$ cat config.mk
export PLATFORM = ihp-sg13g2
export DESIGN_NAME = control_carga_flat
export DESIGN_NICKNAME = d
export VERILOG_FILES = /design/src/rtl/control_carga_if.sv /design/src/rtl/control_carga.sv /design/src/flat_wrapper.sv
export SDC_FILE = /design/constraint.sdc
export NUM_CORES = 1
export LEC_CHECK = 0
export BUFFER_PORTS_ARGS = -buffer_cell sg13g2_buf_4
export CORE_AREA = 22 22 85 88
export CTS_BUF_LIST = sg13g2_buf_4
export CTS_CLUSTER_SIZE = 7
export DETAILED_ROUTE_END_ITERATION = 8
export DIE_AREA = 0 0 107 110
export GPL_TIMING_DRIVEN = 0
export PLACE_DENSITY_LB_ADDON = 0.08
export SYNTH_ARGS = -nofsm -noshare
export SYNTH_HDL_FRONTEND = slang
export SYNTH_SLANG_ARGS = --single-unit
$ cat constraint.sdc
create_clock -name clk -period 1.7 [get_ports clk]
set_input_delay 0.085 -clock clk [delete_from_list [all_inputs] [get_ports clk]]
set_output_delay 0.085 -clock clk [all_outputs]
set_load 0.01 [all_outputs]
$ cat src/rtl/control_carga_if.sv
// control_carga_if: control and status bundle of the two-battery charge controller.
//   master: drives habilitar / descarga1 / descarga2 and observes the status.
//   slave : the controller; samples the controls and drives the status.
//   habilitar       charger enable (level)
//   descarga1/2     one-cycle discharge pulse for battery 1 / 2
//   carga_bateria*  4-bit charge level of each battery
//   carga_total     5-bit sum of both levels
//   cargando        charger active
//   sel_bateria     0 = battery 1 is being charged, 1 = battery 2
//   bateria_baja    pack total below the low threshold
//   completo        pack full
interface control_carga_if;
    logic       habilitar;
    logic       descarga1;
    logic       descarga2;
    logic [3:0] carga_bateria1;
    logic [3:0] carga_bateria2;
    logic [4:0] carga_total;
    logic       cargando;
    logic       sel_bateria;
    logic       bateria_baja;
    logic       completo;

    modport master (
        output habilitar, descarga1, descarga2,
        input  carga_bateria1, carga_bateria2, carga_total,
               cargando, sel_bateria, bateria_baja, completo
    );

    modport slave (
        input  habilitar, descarga1, descarga2,
        output carga_bateria1, carga_bateria2, carga_total,
               cargando, sel_bateria, bateria_baja, completo
    );
endinterface

$ cat src/rtl/control_carga.sv
// control_carga: shares one charger between two 4-bit batteries.
//   The charger is re-arbitrated before every +1 step, always toward the
//   emptier battery (ties go opposite the last-served battery). Discharge
//   pulses apply in every state and saturate at 0. Charging stops when the
//   pack reaches 15/15 or when habilitar drops.
// Ports:
//   clk    system clock, rising edge
//   rst_n  asynchronous active-low reset
//   bus    control_carga_if.slave (controls in, levels/status out)
// Parameters:
//   TICKS_POR_PASO  CARGAR cycles per +1 step (>= 1)
//   UMBRAL_TOTAL    low-pack threshold on carga_total
module control_carga #(
    parameter int         TICKS_POR_PASO = 4,
    parameter logic [4:0] UMBRAL_TOTAL   = 5'd8
) (
    input  logic               clk,
    input  logic               rst_n,
    control_carga_if.slave     bus
);
    localparam int CW = (TICKS_POR_PASO > 1) ? $clog2(TICKS_POR_PASO) : 1;
    localparam logic [CW-1:0] CNT_FIN = CW'(TICKS_POR_PASO - 1);
    localparam logic [4:0]    TOTAL_LLENO = 5'd30;

    typedef enum logic [1:0] {REPOSO, ELEGIR, CARGAR, LLENO} estado_t;

    estado_t       state_q, state_d;
    logic [CW-1:0] cnt_q, cnt_d;
    logic [3:0]    lvl1_q, lvl1_d, lvl2_q, lvl2_d;
    logic          sel_q, sel_d;
    logic          last_q, last_d;

    logic [4:0] total_q, total_d;
    logic       paso, inc1, inc2;

    assign total_q = {1'b0, lvl1_q} + {1'b0, lvl2_q};
    assign total_d = {1'b0, lvl1_d} + {1'b0, lvl2_d};

    // A step completes only on the terminal count with the enable still high.
    assign paso = (state_q == CARGAR) && bus.habilitar && (cnt_q == CNT_FIN);
    assign inc1 = paso && !sel_q;
    assign inc2 = paso &&  sel_q;

    // Levels: an increment and a discharge on the same battery cancel out.
    always_comb begin
        lvl1_d = lvl1_q;
        lvl2_d = lvl2_q;
        if (inc1 && !bus.descarga1)                        lvl1_d = lvl1_q + 4'd1;
        else if (!inc1 && bus.descarga1 && lvl1_q != 4'd0) lvl1_d = lvl1_q - 4'd1;
        if (inc2 && !bus.descarga2)                        lvl2_d = lvl2_q + 4'd1;
        else if (!inc2 && bus.descarga2 && lvl2_q != 4'd0) lvl2_d = lvl2_q - 4'd1;
    end

    always_comb begin
        state_d = state_q;
        cnt_d   = cnt_q;
        sel_d   = sel_q;
        last_d  = last_q;
        case (state_q)
            REPOSO: begin
                if (bus.habilitar)
                    state_d = (total_q == TOTAL_LLENO) ? LLENO : ELEGIR;
            end
            ELEGIR: begin
                if (!bus.habilitar) begin
                    state_d = REPOSO;
                end else begin
                    if (lvl1_q < lvl2_q)      sel_d = 1'b0;
                    else if (lvl2_q < lvl1_q) sel_d = 1'b1;
                    else                      sel_d = ~last_q;
                    last_d  = sel_d;
                    cnt_d   = '0;
                    state_d = CARGAR;
                end
            end
            CARGAR: begin
                if (!bus.habilitar) begin
                    // Partial step is abandoned.
                    cnt_d   = '0;
                    state_d = REPOSO;
                end else if (cnt_q == CNT_FIN) begin
                    cnt_d   = '0;
                    state_d = (total_d == TOTAL_LLENO) ? LLENO : ELEGIR;
                end else begin
                    cnt_d = cnt_q + CW'(1);
                end
            end
            LLENO: begin
                if (total_q < TOTAL_LLENO) state_d = REPOSO;
            end
            default: state_d = REPOSO;
        endcase
    end

    always_ff @(posedge clk or negedge rst_n) begin
        if (!rst_n) begin
            state_q <= REPOSO;
            cnt_q   <= '0;
            lvl1_q  <= 4'd0;
            lvl2_q  <= 4'd0;
            sel_q   <= 1'b0;
            last_q  <= 1'b1;
        end else begin
            state_q <= state_d;
            cnt_q   <= cnt_d;
            lvl1_q  <= lvl1_d;
            lvl2_q  <= lvl2_d;
            sel_q   <= sel_d;
            last_q  <= last_d;
        end
    end

    assign bus.carga_bateria1 = lvl1_q;
    assign bus.carga_bateria2 = lvl2_q;
    assign bus.carga_total    = total_q;
    assign bus.cargando       = (state_q == CARGAR);
    assign bus.sel_bateria    = sel_q;
    assign bus.bateria_baja   = (total_q < UMBRAL_TOTAL);
    assign bus.completo       = (state_q == LLENO);
endmodule

$ cat src/flat_wrapper.sv
// flat-port wrapper written by rule: the top's interface ports become plain ports
module control_carga_flat 
#(
    parameter int         TICKS_POR_PASO = 4,
    parameter logic [4:0] UMBRAL_TOTAL   = 5'd8
)
  (clk, rst_n, bus_habilitar, bus_descarga1, bus_descarga2, bus_carga_bateria1, bus_carga_bateria2, bus_carga_total, bus_cargando, bus_sel_bateria, bus_bateria_baja, bus_completo);
  control_carga_if bus_i ();
  input  logic clk;
  input  logic rst_n;
  input wire logic [$bits(bus_i.habilitar)-1:0] bus_habilitar;
  input wire logic [$bits(bus_i.descarga1)-1:0] bus_descarga1;
  input wire logic [$bits(bus_i.descarga2)-1:0] bus_descarga2;
  output wire logic [$bits(bus_i.carga_bateria1)-1:0] bus_carga_bateria1;
  output wire logic [$bits(bus_i.carga_bateria2)-1:0] bus_carga_bateria2;
  output wire logic [$bits(bus_i.carga_total)-1:0] bus_carga_total;
  output wire logic [$bits(bus_i.cargando)-1:0] bus_cargando;
  output wire logic [$bits(bus_i.sel_bateria)-1:0] bus_sel_bateria;
  output wire logic [$bits(bus_i.bateria_baja)-1:0] bus_bateria_baja;
  output wire logic [$bits(bus_i.completo)-1:0] bus_completo;
  assign bus_i.habilitar = bus_habilitar;
  assign bus_i.descarga1 = bus_descarga1;
  assign bus_i.descarga2 = bus_descarga2;
  assign bus_carga_bateria1 = bus_i.carga_bateria1;
  assign bus_carga_bateria2 = bus_i.carga_bateria2;
  assign bus_carga_total = bus_i.carga_total;
  assign bus_cargando = bus_i.cargando;
  assign bus_sel_bateria = bus_i.sel_bateria;
  assign bus_bateria_baja = bus_i.bateria_baja;
  assign bus_completo = bus_i.completo;
  control_carga #(.TICKS_POR_PASO(TICKS_POR_PASO), .UMBRAL_TOTAL(UMBRAL_TOTAL)) u_core (.clk(clk), .rst_n(rst_n), .bus(bus_i));
endmodule
$ cat ihp-sg13g2_excerpts/config.mk
# Some lines of ihp-sg13g2/config.mk
# A value set with ?= is a default, which the design's own settings replace.
export DONT_USE_CELLS += \
sg13g2_lgcp_1 \
sg13g2_sighold \
sg13g2_slgcp_1 \
sg13g2_dfrbp_2
export IO_PLACER_V ?= Metal2
export IO_PLACER_H ?= Metal3
export CORE_MARGIN ?= 17.5
export PLACE_DENSITY ?= 0.65
export MIN_ROUTING_LAYER    ?= Metal2
export MAX_ROUTING_LAYER    ?= Metal5
$ cat ihp-sg13g2_excerpts/tech.lef
# Some lines of ihp-sg13g2/lef/sg13g2_tech.lef
LAYER Metal1
  TYPE ROUTING ;
  DIRECTION HORIZONTAL ;
  PITCH 0.42 ;
  WIDTH 0.16 ;
END Metal1
LAYER Metal2
  TYPE ROUTING ;
  DIRECTION VERTICAL ;
  PITCH 0.48 ;
  WIDTH 0.20 ;
END Metal2
LAYER Metal3
  TYPE ROUTING ;
  DIRECTION HORIZONTAL ;
  PITCH 0.42 ;
  WIDTH 0.20 ;
END Metal3
LAYER Metal4
  TYPE ROUTING ;
  DIRECTION VERTICAL ;
  PITCH 0.48 ;
  WIDTH 0.20 ;
END Metal4
LAYER Metal5
  TYPE ROUTING ;
  DIRECTION HORIZONTAL ;
  PITCH 0.42 ;
  WIDTH 0.20 ;
END Metal5
# Some lines of ihp-sg13g2/lef/sg13g2_stdcell.lef
SITE CoreSite
  CLASS CORE ;
  SIZE 0.48 BY 3.78 ;
END CoreSite
$ cat ihp-sg13g2_excerpts/setRC.tcl
# Some lines of ihp-sg13g2/setRC.tcl
# Resistance in kohm and capacitance in pF, per um of wire. Final timing uses extracted values instead.
set_layer_rc -layer Metal2 -resistance 2.53519E-03 -capacitance 1.69121E-04
set_layer_rc -layer Metal3 -resistance 1.54329E-03 -capacitance 1.82832E-04
set_layer_rc -layer Metal4 -resistance 6.31424E-04 -capacitance 1.66454E-04
set_layer_rc -layer Metal5 -resistance 6.84051E-04 -capacitance 8.57431E-05
set_wire_rc -signal -resistance 2.07259E-03 -capacitance 1.73072E-04
set_wire_rc -clock -resistance 2.48603E-03 -capacitance 1.44812E-04
$ cat ihp-sg13g2_excerpts/cells.lib
/* An excerpt, not the whole library; the values are those that the flow read. Cells: for some kinds
   of gate, the type with the most total area after synthesis. It also covers part of the worst
   setup path after layout. Some of that path's arcs have their delay table, in full. Further tables
   are examples, with their first few index points only. Other cells, attributes and tables are
   omitted. */
/* ihp-sg13g2/lib/sg13g2_stdcell_typ_1p20V_25C.lib */
library (sg13g2_stdcell_typ_1p20V_25C) {
  delay_model : table_lookup;
  capacitive_load_unit (1,pf);
  leakage_power_unit : "1pW";
  time_unit : "1ns";
  voltage_unit : "1V";
  input_threshold_pct_fall : 50;
  input_threshold_pct_rise : 50;
  nom_temperature : 25;
  nom_voltage : 1.2;
  output_threshold_pct_fall : 50;
  output_threshold_pct_rise : 50;
  slew_lower_threshold_pct_fall : 20;
  slew_lower_threshold_pct_rise : 20;
  slew_upper_threshold_pct_fall : 80;
  slew_upper_threshold_pct_rise : 80;
  operating_conditions (sg13g2_stdcell_typ_1p20V_25C) {
    process : 1;
    temperature : 25;
    voltage : 1.2;
  }
  power_lut_template (POWER_7x7ds1) {
    variable_1 : input_transition_time;
    variable_2 : total_output_net_capacitance;
  }
  lu_table_template (TIMING_DELAY_7x7ds1) {
    variable_1 : input_net_transition;
    variable_2 : total_output_net_capacitance;
  }
  power_lut_template (passive_POWER_7x1ds1) {
    variable_1 : input_transition_time;
  }
  cell (sg13g2_a21oi_1) {
    area : 9.072;
    cell_leakage_power : 114.477;
    pin (Y) {
      direction : "output";
      function : "!((A1*A2)+B1)";
    }
    pin (A1) {
      direction : "input";
      capacitance : 0.00301392;
    }
    pin (A2) {
      direction : "input";
      capacitance : 0.00304949;
    }
    pin (B1) {
      direction : "input";
      capacitance : 0.00287829;
    }
  }
  cell (sg13g2_buf_8) {
    area : 23.5872;
    pin (X) {
      direction : "output";
      function : "A";
      timing () {
        related_pin : "A";
        timing_sense : positive_unate;
        timing_type : combinational;
        cell_rise (TIMING_DELAY_7x7ds1) {
          index_1 ("0.0186, 0.0966, 0.174, 0.3294, 0.6408, 1.263, 2.5074");
          index_2 ("0.001, 0.1872, 0.312, 0.5184, 0.864, 1.44, 2.4");
          values ( \
            "0.0558704, 0.128711, 0.172578, 0.244419, 0.365035, 0.565099, 0.898737", \
            "0.0936785, 0.167695, 0.211413, 0.283443, 0.403843, 0.604508, 0.938082", \
            "0.118276, 0.194256, 0.23788, 0.309986, 0.430223, 0.630608, 0.964049", \
            "0.153844, 0.234287, 0.277558, 0.348997, 0.468887, 0.668695, 1.00243", \
            "0.202884, 0.292883, 0.335451, 0.406911, 0.526009, 0.725633, 1.05896", \
            "0.269509, 0.377137, 0.419155, 0.489546, 0.608051, 0.806617, 1.13888", \
            "0.359444, 0.487487, 0.536873, 0.606497, 0.725066, 0.923544, 1.25452" \
          );
        }
      }
    }
    pin (A) {
      direction : "input";
      capacitance : 0.00856578;
    }
  }
  cell (sg13g2_dfrbpq_1) {
    area : 48.9888;
    cell_leakage_power : 510.516;
    pin (Q) {
      direction : "output";
      function : "IQ";
    }
    pin (CLK) {
      direction : "input";
      capacitance : 0.00276968;
      internal_power () {
        rise_power (passive_POWER_7x1ds1) {
          index_1 ("0.0186, 0.0966");
          values ( \
            "0.0110468, 0.0106605" \
          );
        }
      }
    }
    pin (D) {
      direction : "input";
      capacitance : 0.00141962;
    }
    pin (RESET_B) {
      direction : "input";
      capacitance : 0.00508666;
    }
    ff (IQ,IQN) {
      clear : "RESET_B'";
      clocked_on : "CLK";
      next_state : "D";
    }
  }
  cell (sg13g2_nand2_1) {
    area : 7.2576;
    cell_leakage_power : 81.2456;
    pin (Y) {
      direction : "output";
      function : "!(A*B)";
    }
    pin (A) {
      direction : "input";
      capacitance : 0.00288593;
    }
    pin (B) {
      direction : "input";
      capacitance : 0.00297812;
    }
  }
  cell (sg13g2_nor3_1) {
    area : 9.072;
    pin (Y) {
      direction : "output";
      function : "!(A+B+C)";
      timing () {
        related_pin : "C";
        timing_sense : negative_unate;
        timing_type : combinational;
        cell_rise (TIMING_DELAY_7x7ds1) {
          index_1 ("0.0186, 0.0966, 0.174, 0.3294, 0.6408, 1.263, 2.5074");
          index_2 ("0.001, 0.0234, 0.039, 0.0648, 0.108, 0.18, 0.3");
          values ( \
            "0.05497, 0.255903, 0.392517, 0.618077, 0.995398, 1.62475, 2.67217", \
            "0.079928, 0.28532, 0.42247, 0.648649, 1.02742, 1.6559, 2.70405", \
            "0.0963977, 0.315647, 0.452484, 0.678887, 1.0568, 1.68655, 2.73439", \
            "0.11943, 0.375461, 0.516709, 0.74326, 1.12112, 1.75048, 2.79877", \
            "0.152682, 0.473243, 0.633798, 0.873176, 1.25466, 1.88333, 2.93113", \
            "0.200094, 0.611651, 0.809913, 1.09075, 1.50509, 2.14683, 3.19143", \
            "0.268871, 0.802406, 1.05985, 1.41127, 1.91209, 2.6306, 3.7215" \
          );
        }
      }
    }
    pin (A) {
      direction : "input";
      capacitance : 0.00301098;
    }
    pin (B) {
      direction : "input";
      capacitance : 0.00302226;
    }
    pin (C) {
      direction : "input";
      capacitance : 0.00289876;
    }
  }
  cell (sg13g2_o21ai_1) {
    area : 9.072;
    cell_leakage_power : 126.64;
    pin (Y) {
      direction : "output";
      function : "!((A1+A2)*B1)";
      internal_power () {
        related_pin : "B1";
        rise_power (POWER_7x7ds1) {
          index_1 ("0.0186, 0.0966, 0.174");
          index_2 ("0.001, 0.0234, 0.039");
          values ( \
            "0.00172614, 0.00224959, 0.00224182", \
            "0.00156982, 0.00200902, 0.00204874", \
            "0.00172095, 0.00186158, 0.00200056" \
          );
        }
      }
    }
    pin (A1) {
      direction : "input";
      capacitance : 0.00337155;
    }
    pin (A2) {
      direction : "input";
      capacitance : 0.0033406;
    }
    pin (B1) {
      direction : "input";
      capacitance : 0.00320963;
    }
  }
}
Word level (Yosys, flattened, before mapping)
Cells that the tools add are included.
{"block": "totals", "ram_bits": 0, "romBits": 0, "regBits": 14, "mem_count": 0, "latch_bits": 0, "input_bits": 5, "wordCells": 68, "output_inout_bits": 17}
{"block": "op_classes", "shift": 0, "muxes": 18, "mul": 0, "n_addsub": 7, "eq_ne": 10, "n_div": 0, "bitwise_logic": 1, "magnitude_cmp": 4, "n_reduce_logical": 22}
{"op": "$mux 2", "n": 10}
{"op": "$mux 4", "n": 4}
{"op": "$add 4x4->5", "n": 2}
{"op": "$eq 5x5->1 const B", "n": 2}
{"op": "$logic_and 1x1->1", "n": 10}
{"op": "$add 4x1->4 const B", "n": 2}
{"op": "$lt 4x4->1", "n": 2}
{"op": "$pmux 2 s4", "n": 1}
{"op": "$reduce_bool 4->1", "n": 2}
{"op": "$sub 4x1->4 const B", "n": 2}
{"op": "$eq 2x2->1 const B", "n": 3}
{"op": "$logic_not 1->1", "n": 5}
{"op": "$lt 5x4->1 const B", "n": 1}
{"op": "$lt 5x5->1 const B", "n": 1}
{"op": "$ne 2x2->1 const B", "n": 2}
{"op": "$pmux 2 s2", "n": 1}
{"op": "$reduce_and 2->1", "n": 2}
{"op": "$ne 3x2->1 const B", "n": 1}
{"op": "$reduce_and 3->1", "n": 1}
{"op": "$add 2x1->2 const B", "n": 1}
{"op": "$eq 2x1->1 const B", "n": 1}
{"op": "$logic_not 2->1", "n": 1}
{"op": "$mux 1", "n": 2}
{"op": "$ne 2x1->1 const B", "n": 1}
{"op": "other kinds (2)", "n": 2}

Logic depth before layout (Yosys ltp)
{"block": "depth", "word_depth": 15, "mapped_depth": 8, "depth_no_buf": 6}

Worst setup path before layout
Ideal clock, no wire load.
{"block": "synth_path", "kind": "register -> register", "start": "register u_core.state_q[0]", "end": "register u_core.state_q[1]", "required_time_ps": 1583, "period_less_slack_ps": 1202, "stages_incl_launch_ff": 9, "path_buffers": 2, "path_slack_ps": 498, "arrival_time_ps": 1085, "cell_sequence": "dfrbpq_1 buf_8 nand3b_1 or2_1 buf_2 mux2_1 nor3_1 and3_1 a21o_1"}
{"block": "synth_via", "elab_chain_cells": 15, "elab_cells_between_ends": 30, "cone_classes": "1 x add/sub; 7 x eq/ne; 8 x mux; 14 x reduce/logical"}
{"item": "from (decl)", "line": "control_carga.sv:27", "text": "estado_t state_q, state_d;"}
{"item": "from (signal assigned)", "line": "control_carga.sv:104", "text": "state_q <= state_d;"}
{"item": "$eq 2x2->1", "line": "control_carga.sv:40, control_carga.sv:59"}
{"item": "$logic_and 1x1->1 (2 in a row)", "line": "control_carga.sv:40", "text": "assign paso = (state_q == CARGAR) && bus.habilitar && (cnt_q == CNT_FIN);"}
{"item": "$logic_and 1x1->1 (on tied branches)", "line": "control_carga.sv:41, control_carga.sv:42"}
{"item": "$logic_not 1->1 (on tied branches)", "line": "control_carga.sv:49, control_carga.sv:51"}
{"item": "$logic_and 1x1->1 (on tied branches) (2 in a row)", "line": "control_carga.sv:49, control_carga.sv:51"}
{"item": "$mux 4 (on tied branches)", "line": "control_carga.sv:49, control_carga.sv:51"}
{"item": "$mux 4 (on tied branches)", "line": "control_carga.sv:48, control_carga.sv:50"}
{"item": "$add 4x4->5", "line": "control_carga.sv:37", "text": "assign total_d = {1'b0, lvl1_d} + {1'b0, lvl2_d};"}
{"item": "$eq 5x5->1", "line": "control_carga.sv:83", "text": "state_d = (total_d == TOTAL_LLENO) ? LLENO : ELEGIR;"}
{"item": "$mux 2", "line": "control_carga.sv:83"}
{"item": "$mux 2", "line": "control_carga.sv:81", "text": "end else if (cnt_q == CNT_FIN) begin"}
{"item": "$mux 2", "line": "control_carga.sv:77", "text": "if (!bus.habilitar) begin"}
{"item": "$pmux 2 s4", "line": "control_carga.sv:59", "text": "case (state_q)"}
Several ways; a longest one is shown, not always the timed one. The select of a mux whose other input is x is not followed.
A chain may end at the register's enable or synchronous reset.

Worst setup path after layout
{"block": "layout_path", "start": "register u_core.state_q[1]", "end": "register u_core.state_q[1]"}
The elaborated chain is that of the path after synthesis.

The excerpt's cells in the synthesized netlist
{"cell": "dfrbpq_1", "n": 14, "area_um2": 685.8}
{"cell": "o21ai_1", "n": 16, "area_um2": 145.2}
{"cell": "nand2_1", "n": 13, "area_um2": 94.3}
{"cell": "a21oi_1", "n": 10, "area_um2": 90.7}
{"cell": "nor3_1", "n": 8, "area_um2": 72.6}
{"cell": "buf_8", "n": 3, "area_um2": 70.8}
{"cell": "other types (21)", "n": 86, "area_um2": 841.7}
{"cell": "all cells", "n": 150, "area_um2": 2001.1}

Slew, load and delay along the final worst setup path
Loads are pin plus wire capacitance. Wire resistance can move a delay away from a plain table lookup.
{"block": "layout_launch", "kind": "register -> register", "launch_clk_at_ns": 0.1737}
{"cell": "dfrbpq_1", "arc": "CLK->Q", "edge_in_out": "rise->rise", "wire_delay_in_ns": 0.0000, "input_transition_ns": 0.0486, "fanout": 1, "load_cap_pF": 0.0099, "cell_delay_ns": 0.1967}
{"cell": "buf_8", "arc": "A->X", "edge_in_out": "rise->rise", "wire_delay_in_ns": 0.0001, "input_transition_ns": 0.0497, "fanout": 3, "load_cap_pF": 0.0128, "cell_delay_ns": 0.0756}
{"cell": "buf_1", "arc": "A->X", "edge_in_out": "rise->rise", "wire_delay_in_ns": 0.0000, "input_transition_ns": 0.0213, "fanout": 8, "load_cap_pF": 0.0316, "cell_delay_ns": 0.1391}
{"cell": "nand3b_1", "arc": "C->Y", "edge_in_out": "rise->fall", "wire_delay_in_ns": 0.0003, "input_transition_ns": 0.1345, "fanout": 5, "load_cap_pF": 0.0205, "cell_delay_ns": 0.2206}
{"cell": "o21ai_1", "arc": "A1->Y", "edge_in_out": "fall->rise", "wire_delay_in_ns": 0.0002, "input_transition_ns": 0.1942, "fanout": 6, "load_cap_pF": 0.0318, "cell_delay_ns": 0.3487}
{"cell": "o21ai_1", "arc": "A2->Y", "edge_in_out": "rise->fall", "wire_delay_in_ns": 0.0002, "input_transition_ns": 0.3402, "fanout": 1, "load_cap_pF": 0.0040, "cell_delay_ns": 0.1117}
{"cell": "nor3_1", "arc": "C->Y", "edge_in_out": "fall->rise", "wire_delay_in_ns": 0.0000, "input_transition_ns": 0.0719, "fanout": 1, "load_cap_pF": 0.0049, "cell_delay_ns": 0.1073}
{"cell": "and3_1", "arc": "C->X", "edge_in_out": "rise->rise", "wire_delay_in_ns": 0.0000, "input_transition_ns": 0.1042, "fanout": 1, "load_cap_pF": 0.0039, "cell_delay_ns": 0.1438}
{"cell": "a21o_1", "arc": "A2->X", "edge_in_out": "rise->rise", "wire_delay_in_ns": 0.0000, "input_transition_ns": 0.0356, "fanout": 1, "load_cap_pF": 0.0023, "cell_delay_ns": 0.0961}
{"block": "layout_path_end", "arrival_time_ns": 1.6142, "required_time_ns": 1.7625, "path_slack_ns": 0.1483}

==> reports/results.ini <==
[floorplan]
io_pins=22
rows=17
chipHeight_um=110
core-area_mm2=0.00404
chipWidth_um=107
taps=0
fp.dieArea_mm2=0.0118
start_util_pct=49.5

[critical_path]
critical_path.slowest_cell=o21ai_1
slowest_delay_ns=0.35
path_delay_family=compound AO/OA/AOI/OAI gates
cp.required_ns=1.76
crit_buf_inv=2
critPathLaunchType=register
rr_startpoint=u_core.state_q[1]$_DFFE_PN0P_
reg2reg_slack_ns=0.15
endpoint_kind=register
reg2reg_depth=8
crit_fanout=8
worst-setup-path-type=reg2reg
crit_chain=buf_8 > buf_1 > nand3b_1 > o21ai_1 > o21ai_1 > nor3_1 > and3_1 > a21o_1
regToRegEndpoint=u_core.state_q[1]$_DFFE_PN0P_
timing.critical_path.mode_cell=o21ai_1
critPathArrivalTime_ns=1.61

[routing]
antenna_left=0
vias_per_cell=6.13
vias=1141
drtIter0Drc=67
drt-wirelength-per-cell_um=21.7
drc=0
first_pass_iters=4
wl_um=4040

[cts]
postCtsSetupBuffers=0
clk_pin_slew_ns=0.05
insertion_delay_ns=0.17
clock_path_buffers=2
cts_buffers=3
htree_levels=1
cts_resized=0
ctsRootBufferMaster=buf_4
hold_buffers=0
cts_num_sinks=14
tritoncts=built

[sta]
setup_ws_ns=0.148
worstMarginPinSlew_ns=0.340
relSlewSlack_pct=86.4
hold_violations=0
fin_worst_skew_ns=0.000960
drv_slew=0
clock.fmax_mhz=644
rsz0062_at_grt=false
setup_violations=0
whs_ns=0.0880
drv_fanout=0
period_share_pct=91.3
period_minus_slack_ns=1.55
setup-tns-final_ns=0

[final_layout]
multi_input_area_mm2=0.00113
area_growth_pct=21.8
final_nets=193
fin_cells=186
layout-drive-gt1-share_pct=16.7
fillers=234
n_antenna_cell=0
seqCellArea_um2=686

[placed_design]
gp_congestion=0.474
dp_hpwl_um=3310
io_buffers=21
dpl.cell_count=183
place_ws_ns=0.177

[synthesis]
yosysWarningCount=1
synthesis.nets=155
yosysSeqAreaShare_pct=34.3
synth_most_common_cell=o21ai_1
ys_types=27
synth_top_area_cell=dfrbpq_1
syn_area_mm2=0.00200
ys_top_cells_by_area=dfrbpq_1 34%, o21ai_1 7.3%, nand2_1 4.7%
ys.flop_type=dfrbpq_1
synth-seq-cells=14
netlist.area_leader.share_pct=34.3
synthCells=150
post_synth_most_frequent_cells=16 x o21ai_1, 14 x dfrbpq_1, 13 x nand2_1
synth.avg_cell_area_um2=13.3

[global_routing]
track_usage_pct=5.02
antenna_found_initial=0
grt_pass1_wl_um=6620
grt_pass1_vias=1089
grt_max_degree=9
grt_overflow=0

[power_and_ir_drop]
ir_worst_vdd_mv=5.04
p_leak_uw=0.113
power_density_mw_per_mm2=355

[hold_path]
min_path_cells=2
worst_hold_path.endpoint=u_core.bus.carga_bateria2[0]$_DFF_PN0_
hold_start=bus_descarga2
hold_path.class=in2reg

[flow_run]
max_cap_violations=0

[outcome]
status=completed

worst reg2reg max path, delay by kind of cell (launching register included):
family	cells	stage delay [ns]
AO/OA/AOI/OAI	3	0.56
buffers and inverters	2	0.22
AND/OR/NAND/NOR	3	0.47
flip-flops	1	0.20
registers in the layout, indices dropped and copies added (netlist names):
register,cells
u_core.bus.carga_bateria1,4
u_core.bus.carga_bateria2,4
u_core.bus.sel_bateria,1
u_core.cnt_q,2
u_core.last_q,1
u_core.state_q,2
cell usage in the layout, fill, tap and decap left out, types with 4 or more instances in the layout:
| cell type | synthesis | layout |
|---|---|---|
| xor2_1 | 5 | 5 |
| nand3_1 | 5 | 5 |
| a22oi_1 | 4 | 4 |
| nand2_1 | 13 | 13 |
| nor3_1 | 8 | 8 |
| nand2b_1 | 9 | 9 |
| a21oi_1 | 10 | 10 |
| nor2b_1 | 7 | 7 |
| nor2_1 | 12 | 12 |
| dfrbpq_1 | 14 | 14 |
| buf_1 | 5 | 17 |
| inv_1 | 8 | 8 |
| or2_1 | 5 | 5 |
| buf_4 | 1 | 25 |
| and2_1 | 4 | 4 |
| o21ai_1 | 16 | 16 |
stage by stage:
step                total power, uW  instance area (um^2)  util [%]
finish                          865                  2440      60.3
global route                    903                  2440      60.3
CTS                             872                  2440      60.3
detailed placement              739                  2390      59.2
global placement                725                  2310      57.1
floorplan                       658                  2000         -
power by group:
group	internal [uW]	switching, uW	total [uW]
Combinational	104	88.9	193
Sequential	511	28.4	539
Clock	65.2	68.1	133
routing by layer:
metal	share of wire, %	track usage, %	routed length, um
Metal5	0	0	0
Metal4	2.2	0	87
Metal3	39	6.78	1590
Metal2	59	14.1	2370
final cells by class:
type	instances	area share, %
Sequential cell	14	28.1
Clock buffer	3	1.79
Multi-Input combinational cell	117	46.5
Buffer	11	5.73
Timing Repair Buffer	33	16.1
Inverter	8	1.79
worst max-delay path by stage:
stage               cells after the start  slack (ns)                           from                            end
finish                                  8        0.15  u_core.state_q[1]$_DFFE_PN0P_  u_core.state_q[1]$_DFFE_PN0P_
global route                            8        0.05  u_core.state_q[1]$_DFFE_PN0P_  u_core.state_q[1]$_DFFE_PN0P_
CTS                                     8        0.15  u_core.state_q[1]$_DFFE_PN0P_  u_core.state_q[1]$_DFFE_PN0P_
detailed placement                      8        0.18  u_core.state_q[1]$_DFFE_PN0P_  u_core.state_q[1]$_DFFE_PN0P_
global placement                        7        0.35  u_core.state_q[0]$_DFFE_PN0P_  u_core.state_q[1]$_DFFE_PN0P_
floorplan                               8        0.50  u_core.state_q[0]$_DFFE_PN0P_  u_core.state_q[1]$_DFFE_PN0P_
kinds of logic (layout without fill, tap and decap cells):
family                    count (synthesis)  in the layout  synth area share [%]
AOI/OAI and AO/OA                        36             36                  18.0
xor gates and xnor gates                  8              8                  5.80
buffers and inverters                    19             55                  9.16
DFF                                      14             14                  34.3
muxes                                     2              2                  1.81
and+or+nand+nor                          71             71                  30.9
Note: power is estimated with default switching activity, not from simulation.
